--- config.mk ---
export PLATFORM = asap7
export DESIGN_NAME = alu_sequencer
export DESIGN_NICKNAME = d
export VERILOG_FILES = /design/src/rtl/alu_sequencer.sv
export SDC_FILE = /design/constraint.sdc
export NUM_CORES = 1
export LEC_CHECK = 0
export BUFFER_PORTS_ARGS = -buffer_cell BUFx2_ASAP7_75t_R
export CAP_MARGIN = 10
export CELL_PAD_IN_SITES_DETAIL_PLACEMENT = 1
export CELL_PAD_IN_SITES_GLOBAL_PLACEMENT = 2
export CORE_ASPECT_RATIO = 1.75
export CORE_MARGIN = 2.5
export CORE_UTILIZATION = 37
export CORNER = TC
export CTS_CLUSTER_SIZE = 24
export DETAILED_ROUTE_END_ITERATION = 12
export GPL_TIMING_DRIVEN = 1
export PLACE_DENSITY_LB_ADDON = 0.1
export SYNTH_ARGS = -nofsm -noshare
export SYNTH_HDL_FRONTEND = slang
export SYNTH_SLANG_ARGS = --single-unit
--- constraint.sdc ---
# times in ps, capacitances in fF
create_clock -name clk -period 340 [get_ports clk]
set_input_delay 68 -clock clk [delete_from_list [all_inputs] [get_ports clk]]
set_output_delay 68 -clock clk [all_outputs]
set_load 3 [all_outputs]
--- src/rtl/alu_sequencer.sv ---
// Runs one 8-bit operation as 4-bit passes through an external combinational ALU.
// An add whose low nibble carries out gets an extra increment pass on the high nibble.
module alu_sequencer #(
  parameter int ALU_LAT = 0
) (
  input  logic       clk,
  input  logic       rst,
  input  logic       req_valid,
  output logic       req_ready,
  input  logic [1:0] req_op,
  input  logic [7:0] req_a,
  input  logic [7:0] req_b,
  output logic       rsp_valid,
  input  logic       rsp_ready,
  output logic [7:0] rsp_data,
  output logic       rsp_carry,
  output logic [1:0] alu_sel,
  output logic [3:0] alu_a,
  output logic [3:0] alu_b,
  input  logic [3:0] alu_c,
  input  logic       alu_carry,
  output logic       busy
);

  localparam logic [1:0] OP_ADD = 2'd3;
  localparam logic [1:0] LAT    = 2'(ALU_LAT);

  typedef enum logic [2:0] {IDLE, LO, HI, INC, RESP} state_t;

  state_t     state;
  state_t     state_nxt;
  logic [1:0] op;
  logic [7:0] a;
  logic [7:0] b;
  logic [7:0] res;
  logic       cy_lo;
  logic       cy_hi;
  logic       cy_inc;
  logic [1:0] wait_cnt;
  logic       in_pass;
  logic       pass_done;

  assign in_pass   = (state == LO) || (state == HI) || (state == INC);
  assign pass_done = (wait_cnt == 2'd0);

  always_ff @(posedge clk) begin
    if (rst) begin
      state <= IDLE;
    end else begin
      state <= state_nxt;
    end
  end

  // Operands and result are only observed inside an operation, so only control is reset.
  always_ff @(posedge clk) begin
    if (rst) begin
      cy_lo    <= 1'b0;
      cy_hi    <= 1'b0;
      cy_inc   <= 1'b0;
      wait_cnt <= LAT;
    end else if (state == IDLE) begin
      if (req_valid) begin
        op       <= req_op;
        a        <= req_a;
        b        <= req_b;
        res      <= 8'd0;
        cy_lo    <= 1'b0;
        cy_hi    <= 1'b0;
        cy_inc   <= 1'b0;
        wait_cnt <= LAT;
      end
    end else if (in_pass) begin
      if (pass_done) begin
        wait_cnt <= LAT;
        unique case (state)
          LO: begin
            res[3:0] <= alu_c;
            cy_lo    <= alu_carry;
          end
          HI: begin
            res[7:4] <= alu_c;
            cy_hi    <= alu_carry;
          end
          INC: begin
            res[7:4] <= alu_c;
            cy_inc   <= alu_carry;
          end
          default: ;
        endcase
      end else begin
        wait_cnt <= wait_cnt - 2'd1;
      end
    end
  end

  always_comb begin
    state_nxt = state;
    unique case (state)
      IDLE: if (req_valid) state_nxt = LO;
      LO:   if (pass_done) state_nxt = HI;
      HI:   if (pass_done) state_nxt = ((op == OP_ADD) && cy_lo) ? INC : RESP;
      INC:  if (pass_done) state_nxt = RESP;
      RESP: if (rsp_ready) state_nxt = IDLE;
      default: state_nxt = IDLE;
    endcase
  end

  // ALU inputs depend only on state and latched values, so they hold for a whole pass.
  always_comb begin
    req_ready = 1'b0;
    busy      = 1'b1;
    rsp_valid = 1'b0;
    rsp_data  = 8'd0;
    rsp_carry = 1'b0;
    alu_sel   = 2'd0;
    alu_a     = 4'd0;
    alu_b     = 4'd0;
    unique case (state)
      IDLE: begin
        req_ready = 1'b1;
        busy      = 1'b0;
      end
      LO: begin
        alu_sel = op;
        alu_a   = a[3:0];
        alu_b   = b[3:0];
      end
      HI: begin
        alu_sel = op;
        alu_a   = a[7:4];
        alu_b   = b[7:4];
      end
      INC: begin
        alu_sel = OP_ADD;
        alu_a   = res[7:4];
        alu_b   = 4'd1;
      end
      RESP: begin
        rsp_valid = 1'b1;
        rsp_data  = res;
        rsp_carry = (op == OP_ADD) && (cy_hi || cy_inc);
      end
      default: ;
    endcase
  end

endmodule
==> impl_metrics.tcl, run 1 <==
set metrics [dict create \
    synthFlopType "DFFHQNx1" \
    slowest_delay_ps 79 \
    cts_sinks 34 \
    wirelength_um 635 \
    finalCriticalPeriod_ps 334 \
    cp.arrival_ps 266 \
    cts_tree "built" \
    die-area_sq_um 183 \
    overflow 0 \
    finalSetupViolCount 0 \
    leakage_nw 30.2 \
    finalSetupTns_ps 0 \
    antenna_cells 0 \
    start_util_pct 38.6 \
    clkTransAtPathRegs_ps 21 \
    ys.warnings.count 1 \
    track_usage_pct 4.34 \
    dr.pass1.iters 3 \
    insertion_delay_ps 54 \
    clock_skew_ps 3.19 \
    post-route-drc-count 0 \
    period_share_pct 98.1 \
    viasPerCell 5.60 \
    post-route-util_pct 48.6 \
    final_common_cell "BUFx2" \
    synthToLayoutAreaGrowth_pct 26.0 \
    wl_per_cell_um 1.88 \
    crit_chain "BUFx6f -> AND2x2 -> AO21x1 -> OAI22x1 -> AND2x2 -> BUFx6f" \
    num_rows 40 \
    root_buffer "BUFx4" \
    tightest_slew_ps 112 \
    crit_family "flip-flops" \
    gp_congestion 0.492 \
    holdWs_ps 32.7 \
    syn-cell-area_sq_um 26.1 \
    netlist_instances 205 \
    startpoint_type "flop" \
    power.density_mw_per_mm2 20900 \
    mappedNetlistNets 232 \
    ir_worst_vdd_mv 3.17 \
    drv_slew 0 \
    r2r_start "state[0]$_SDFFE_PP0P_" \
    layout.nets 286 \
    cts_buffers 5 \
    slew_headroom_pct 64.9 \
    syn_area_per_cell_sq_um 0.127 \
    drt_iter0_drc 32 \
    rsz0062_at_grt "yes" \
    critPathKind "flop to output port" \
    dr_total_vias 1892 \
    critical_path_peak_fanout 6 \
    core_sq_um 67.7 \
    io_pins 49 \
    async_reset_ff_share_pct 0 \
    maxCapViolCount 0 \
    yosysTopAreaCellShare_pct 38.0 \
    port_buffers 48 \
    synthTopCellsByArea "DFFHQNx1 (38%), AO21x1 (10%), NOR2x1 (8.4%), AND2x2 (6.4%), OA21x2 (4.3%)" \
    min_path_type "input port to flop" \
    yosysTopAreaCell "DFFHQNx1" \
    grt_pass1_vias 1936 \
    die_x_um 11.4 \
    total_power_mw 0.687 \
    layout_common_cells "BUFx2 (43), DFFHQNx1 (33), AO21x1 (30)" \
    ys_types 29 \
    fmax_mhz 3000 \
    hpwlAfterDp_um 519 \
    critPathBufInv 2 \
    die_height_um 16.1 \
    critPathLaunch "state[0]$_SDFFE_PP0P_" \
    ys_ff_latch 34 \
    cts_buffer_depth 2 \
    crit_path_end_kind "output port" \
    drive_gt1_share_pct 42.6 \
    finalHoldViolations 0 \
    grt_start_max_net_pins 37 \
    ys_seq_area_share_pct 38.0 \
    fill_cells 468 \
    cp_slowest_cell "DFFHQNx2" \
    grt_pass1_wl_um 985 \
    ant_nets 0 \
    status "finished clean" \
    crit_required_ps 272 \
    min_from "req_op[0]" \
    h-tree-depth 2 \
]
where the power goes:
| group | internal, mW | switching [mW] | total (mW) |
|---|---|---|---|
| Combinational | 0.178 | 0.178 | 0.356 |
| Sequential | 0.214 | 0.0470 | 0.261 |
| Clock | 0.0321 | 0.0380 | 0.0700 |
area by class of cell:
cell class	count	area (sq um)	area share, %
Clock buffer	6	0.627	1.91
Multi-Input combinational cell	138	13.9	42.3
Tap cell	80	2.33	7.09
Inverter	18	0.875	2.66
Sequential cell	34	9.93	30.2
Timing Repair Buffer	62	5.23	15.9
metrics by stage:
| step | cell area [sq um] | cells | worst slack (ps) |
|---|---|---|---|
| 5_1_grt | 32.9 | 338 | -2.85 |
| 3_5_place_dp | 30.9 | 324 | -6.84 |
| 6_report | 32.9 | 338 | 6.50 |
| 4_1_cts | 32.0 | 333 | 0.659 |
| 3_3_place_gp | 30.9 | 324 | 1.41 |
| 2_1_floorplan | 26.1 | 205 | 72.5 |
synth_stat cells, types with 5 or more instances:
cell       n
NAND2x1    6
AO21x1    30
AND5x1     6
OA21x2    11
OAI22x1    7
INVx1     17
BUFx6f     5
DFFHQNx1  34
BUFx2      7
AND2x2    19
AOI21x1    5
NOR2x1    25
metal layers:
layer	wire, um	global-route usage [%]	up-vias
M7	0	0	-
M6	0	0	0
M5	49	2.58	0
M4	62	2.74	33
M3	321	9.11	72
M2	202	6.81	977
M1	-	-	810
logic make-up after synthesis:
kind of cell	count (synthesis)	share of synthesized area (%)
compound gates	61	24.3
fa+ha+maj	1	0.503
buf+inv	33	9.55
flops	34	38.0
simple gates	76	27.7
registers in the layout, summed over array words and instances (netlist names):
| name | flops |
|---|---|
| b | 8 |
| a | 8 |
| op | 2 |
| state | 3 |
| res | 8 |
| wait_cnt | 2 |
| cy_lo | 1 |
| cy_inc | 1 |
| cy_hi | 1 |
what timing repair did:
| item | 4_1_cts | 5_1_grt |
|---|---|---|
| setup buffers | 3 | 5 |
| gates resized for setup | 9 | 11 |
| endpoints found under the setup margin | 12 | 13 |
| hold buffers | 0 | 0 |
path summary, 6_finish.rpt:
| check | endpoint | slack, ps | depth (start not counted) |
|---|---|---|---|
| worst max-delay path | alu_a[0] | 6 | 6 |
| worst min-delay path | op[0]$_DFFE_PP_ | 33 | 2 |
| worst max register to register | b[1]$_DFFE_PP_ | 45 | 6 |
| worst min register to register | res[1]$_SDFFCE_PP0P_ | 53 | 1 |
No activity file was read; power rests on OpenSTA's default activity.
==> run 2: changes to the inputs <==
- BUFFER_PORTS_ARGS: -buffer_cell BUFx2_ASAP7_75t_R -> -buffer_cell BUFx4_ASAP7_75t_R
==> run 2 against run 1 <==
Against the previous run: total power is 0.19% lower; via count rose by 1.1%; clock skew down 0.11 ps; hold slack improved by 7.5 ps.
==> impl_metrics.tcl, run 2 (synthesis gave the netlist of run 1 again) <==
set metrics [dict create \
    m4_usage_pct 2.85 \
    wl_m2_um 208 \
    gr-usage-m3_pct 8.67 \
    die_x_um 11.4 \
    drv_slew 0 \
    cp_slowest_cell "DFFHQNx2" \
    synthToLayoutAreaGrowth_pct 29.0 \
    wl_m3_um 312 \
    ir_worst_vdd_mv 3.38 \
    total_power_mw 0.686 \
    start_util_pct 38.6 \
    power.density_mw_per_mm2 20300 \
    overflow 0 \
    busiest_layer "M3" \
    slew_headroom_pct 76.4 \
    h-tree-depth 2 \
    cp.arrival_ps 267 \
    rsz0062_at_grt "yes" \
    rrSetupSlack_ps 61 \
    final_area_sq_um 33.7 \
    clock_skew_ps 3.08 \
    core_sq_um 67.7 \
    post-route-util_pct 49.8 \
    startpoint_type "flop" \
    critPathKind "flop to output port" \
    port_buffers 48 \
    multi_input_area_sq_um 13.9 \
    dr_total_vias 1912 \
    viasPerCell 5.69 \
    die_height_um 16.1 \
    use_m2_pct 6.95 \
    tightest_slew_ps 75.4 \
    post-route-drc-count 0 \
    cp_common_cell "AND2x2" \
    cts_buffer_depth 2 \
    crit_chain "BUFx6f -> AND2x2 -> AO21x1 -> OAI22x1 -> AND2x2 -> BUFx4" \
    track_usage_pct 4.27 \
    cts_tree "built" \
    crit_path_end_kind "output port" \
    clkTransAtPathRegs_ps 20 \
    io_pins 49 \
    leakage_nw 31.9 \
    grt_pass1_vias 1925 \
    antenna_cells 0 \
    finalSetupViolCount 0 \
    hpwlAfterDp_um 517 \
    fmax_mhz 2980 \
    hold_buffers 0 \
    ant_nets 0 \
    placed_area_sq_um 32.3 \
    die-area_sq_um 183 \
    crit_required_ps 272 \
    dr.pass1.iters 3 \
    largestRegisters "a: 8 flops, b: 8 flops, res: 8 flops" \
    drive_gt1_share_pct 42.2 \
    fill_cells 487 \
    drt_iter0_drc 35 \
    holdWs_ps 40.3 \
    wl_per_cell_um 1.88 \
    gp_congestion 0.491 \
    critical_path_peak_fanout 5 \
    dr_wl_m4_um 63 \
    finalHoldViolations 0 \
    layout_common_cells "BUFx4 (51), DFFHQNx1 (32), AO21x1 (30)" \
    min_path_type "input port to flop" \
    wirelength_um 632 \
    layout.nets 283 \
    status "finished clean" \
    root_buffer "BUFx4" \
    finalCriticalPeriod_ps 335 \
    num_rows 40 \
    regArea_sq_um 9.94 \
    insertion_delay_ps 55 \
    maxCapViolCount 0 \
    slowest_delay_ps 78 \
    period_share_pct 98.6 \
    final_common_cell "BUFx4" \
    cts_sinks 34 \
    grt_pass1_wl_um 972 \
    grt_start_max_net_pins 37 \
    cts_buffers 5 \
]
run 2: changes by cell type in the layout (fill, tap and decap cells not counted), moves of 2 or more:
cell,delta
BUFx3,-2
BUFx2,-41
BUFx6f,-3
INVx3,-2
BUFx4,+46
run 2: cell type report:
| type | count | area share, % |
|---|---|---|
| clock buffer | 7 | 1.95 |
| inverter | 18 | 2.47 |
| multi-input combinational | 138 | 41.2 |
| sequential | 34 | 29.5 |
| tap | 80 | 6.92 |
| timing repair buffer | 59 | 18.0 |
run 2: through the flow:
| stage | setup TNS [ps] | setup WS [ps] | instances |
|---|---|---|---|
| 2_1_floorplan | 0 | 72.5 | 205 |
| 3_3_place_gp | 0 | 7.26 | 325 |
| 3_5_place_dp | 0 | 1.04 | 325 |
| 4_1_cts | 0 | 0.185 | 335 |
| 5_1_grt | -26.7 | -6.01 | 336 |
| 6_report | 0 | 4.64 | 336 |
run 2: worst max-delay path: cells and delay by family (launching register included):
family / cells / cell delay (ps)
compound gates: 2 / 38
buf+inv: 2 / 53
flops: 1 / 78
simple gates: 2 / 43
run 2: path summary, 6_finish.rpt:
check	start	end	cells past startpoint
hold reg to reg	res[3]$_SDFFCE_PP0P_	res[3]$_SDFFCE_PP0P_	1
setup reg to reg	state[0]$_SDFFE_PP0P_	b[1]$_DFFE_PP_	6
hold / removal	req_b[5]	b[5]$_DFFE_PP_	2
setup / recovery	state[0]$_SDFFE_PP0P_	alu_a[0]	6
run 2: repair_timing:
item | 4_1_cts | 5_1_grt
setup buffers | 3 | 1
setup endpoints to repair | 13 | 11
pin swaps | 0 | 1
gates resized for setup | 5 | 5
run 2: per-layer routing:
metal / vias to the layer above / part of all wire, %
M5: 0 / 7.4
M7: - / 0
M4: 34 / 10
M3: 73 / 49
M2: 1000 / 33
M1: 805 / -
M6: 0 / 0
run 2: power by group:
group	leakage, nW	switching [mW]	total (mW)	internal (mW)
registers	7.79	0.0483	0.263	0.214
clock network	0.733	0.0384	0.0708	0.0324
logic	23.4	0.172	0.352	0.180
==> run 3: changes to the inputs <==
- GPL_TIMING_DRIVEN: 1 -> 0
==> run 3 against run 2 <==
Against the previous run: fmax rose by 0.34%; clock power grew 24%; worst setup slack gained 1.1 ps; die area is the same; total power grew 8.1%; flip-flop and latch count is the same; global-route usage up 0.093 points; routed wire length increased by 6.0%; hold slack worse by 0.71 ps; first-iteration DRC count down 14%.
==> impl_metrics.tcl, run 3 (synthesis gave the netlist of run 1 again) <==
set metrics [dict create \
    status "finished clean" \
    gp_congestion 0.489 \
    clkTransAtPathRegs_ps 23 \
    finalSetupViolCount 0 \
    core_sq_um 67.7 \
    p_comb_share_pct 53.7 \
    dp_cells 333 \
    r2r_end "a[2]$_DFFE_PP_" \
    seq_power_share_pct 34.5 \
    clkPwrFrac_pct 11.8 \
    grt_pass1_vias 2029 \
    r2r_cells 8 \
    finalNonFillerCells 348 \
    cts_sinks 34 \
    overflow 0 \
    largestRegisters "a: 8 flops, b: 8 flops, res: 8 flops" \
    grt_pass1_wl_um 995 \
    crit_family "buffers and inverters" \
    insertion_delay_ps 55 \
    cp_slowest_cell "DFFHQNx1" \
    whs_path_depth 2 \
    num_rows 40 \
    cp_common_cell "AND2x2" \
    holdWs_ps 39.6 \
    slew_headroom_pct 79.1 \
    drive_gt1_share_pct 44.0 \
    h-tree-depth 2 \
    dr.pass1.iters 2 \
    p_int_mw 0.470 \
    hpwlAfterDp_um 543 \
    ir_worst_vdd_mv 3.16 \
    crit_chain "BUFx6f -> BUFx12f -> AND2x2 -> AO21x1 -> OAI22x1 -> AND2x2 -> BUFx4" \
    layout_common_cells "BUFx4 (51), DFFHQNx1 (34), AO21x1 (30)" \
    die-area_sq_um 183 \
    dr_wl_m4_um 57 \
    startpoint_type "flop" \
    die_x_um 11.4 \
    post-route-drc-count 0 \
    cts_tree "built" \
    post-route-util_pct 52.2 \
    swShare_pct 36.5 \
    gr-usage-m3_pct 9.78 \
    drv_slew 0 \
    use_m2_pct 6.88 \
    synthToLayoutAreaGrowth_pct 35.3 \
    busiest_layer "M3" \
    power.switching_mw 0.271 \
    finalHoldViolations 0 \
    critPathBufInv 3 \
    start_util_pct 38.6 \
    slowest_delay_ps 55 \
    wirelength_um 670 \
    grt_start_max_net_pins 11 \
    clock_skew_ps 3.63 \
    crit_required_ps 272 \
    wl_m3_um 356 \
    cts_buffers 5 \
    hold_buffers 0 \
    min_from "req_b[5]" \
    period_share_pct 98.3 \
    m4_usage_pct 2.51 \
    final_common_cell "BUFx4" \
    wl_per_cell_um 1.93 \
    port_buffers 48 \
    final_area_sq_um 35.3 \
    min_to "b[5]$_DFFE_PP_" \
    finalCriticalPeriod_ps 334 \
    ant_nets 0 \
    die_height_um 16.1 \
    crit_path_end_kind "output port" \
    drt_iter0_drc 30 \
    dr_total_vias 1973 \
    cp.arrival_ps 266 \
    layout.nets 294 \
    tightest_slew_ps 67.0 \
    fill_cells 509 \
    critPathKind "flop to output port" \
    leakage_nw 34.8 \
    track_usage_pct 4.36 \
    min_path_type "input port to flop" \
    root_buffer "BUFx4" \
    io_pins 49 \
    maxCapViolCount 0 \
    antenna_cells 0 \
    fmax_mhz 2990 \
    placed_area_sq_um 33.3 \
    rrSetupSlack_ps 66 \
    cts_buffer_depth 2 \
    critical_path_peak_fanout 6 \
    r2r_start "state[0]$_SDFFE_PP0P_" \
    power.density_mw_per_mm2 21000 \
    viasPerCell 5.67 \
    wl_m2_um 211 \
]
[run 3: cell type report]
type	count	area [sq um]	share of cell area, %
multi-input cells	138	13.9	39.2
clock buffers	8	0.904	2.56
plain buffers	14	1.79	5.07
inverters	18	0.860	2.43
repair buffers	56	5.69	16.1
flip-flops and latches	34	9.91	28.1
well taps	80	2.33	6.60
[run 3: per-layer routing]
metal / vias to the layer above / share of wire [%]
M1: 828 / -
M2: 1038 / 31
M3: 74 / 53
M4: 33 / 8.5
M5: 0 / 6.6
M6: 0 / 0
M7: - / 0
[run 3: timing repair]
item	CTS	global route
pin swaps	2	2
endpoints found under the setup margin	12	8
setup buffers	1	7
hold endpoints to repair	0	0
gates cloned	0	0
resized for setup	7	6
[run 3: how the worst max path moves through the flow]
stage | end | cells after the start | from
2_1_floorplan | alu_a[0] | 5 | state[0]$_SDFFE_PP0P_
3_3_place_gp | alu_a[0] | 6 | state[0]$_SDFFE_PP0P_
3_5_place_dp | alu_a[0] | 6 | state[0]$_SDFFE_PP0P_
4_1_cts | alu_a[0] | 7 | state[0]$_SDFFE_PP0P_
5_1_grt | alu_a[1] | 7 | state[0]$_SDFFE_PP0P_
6_report | alu_a[1] | 7 | state[0]$_SDFFE_PP0P_
[run 3: stage by stage]
stage | setup WS, ps | power [mW] | setup TNS [ps]
5_1_grt | -0.292 | 0.769 | -0.292
2_1_floorplan | 72.5 | 0.545 | 0
6_report | 5.76 | 0.741 | 0
3_5_place_dp | 23.7 | 0.628 | 0
3_3_place_gp | 25.7 | 0.626 | 0
4_1_cts | 2.69 | 0.721 | 0
[run 3: power by group through the flow]
stage / Combinational, mW / Clock, mW / Sequential [mW]
6_report: 0.398 / 0.0877 / 0.255
5_1_grt: 0.418 / 0.0927 / 0.259
4_1_cts: 0.377 / 0.0886 / 0.256
3_5_place_dp: 0.367 / 0 / 0.261
3_3_place_gp: 0.365 / 0 / 0.261
2_1_floorplan: 0.289 / 0 / 0.256
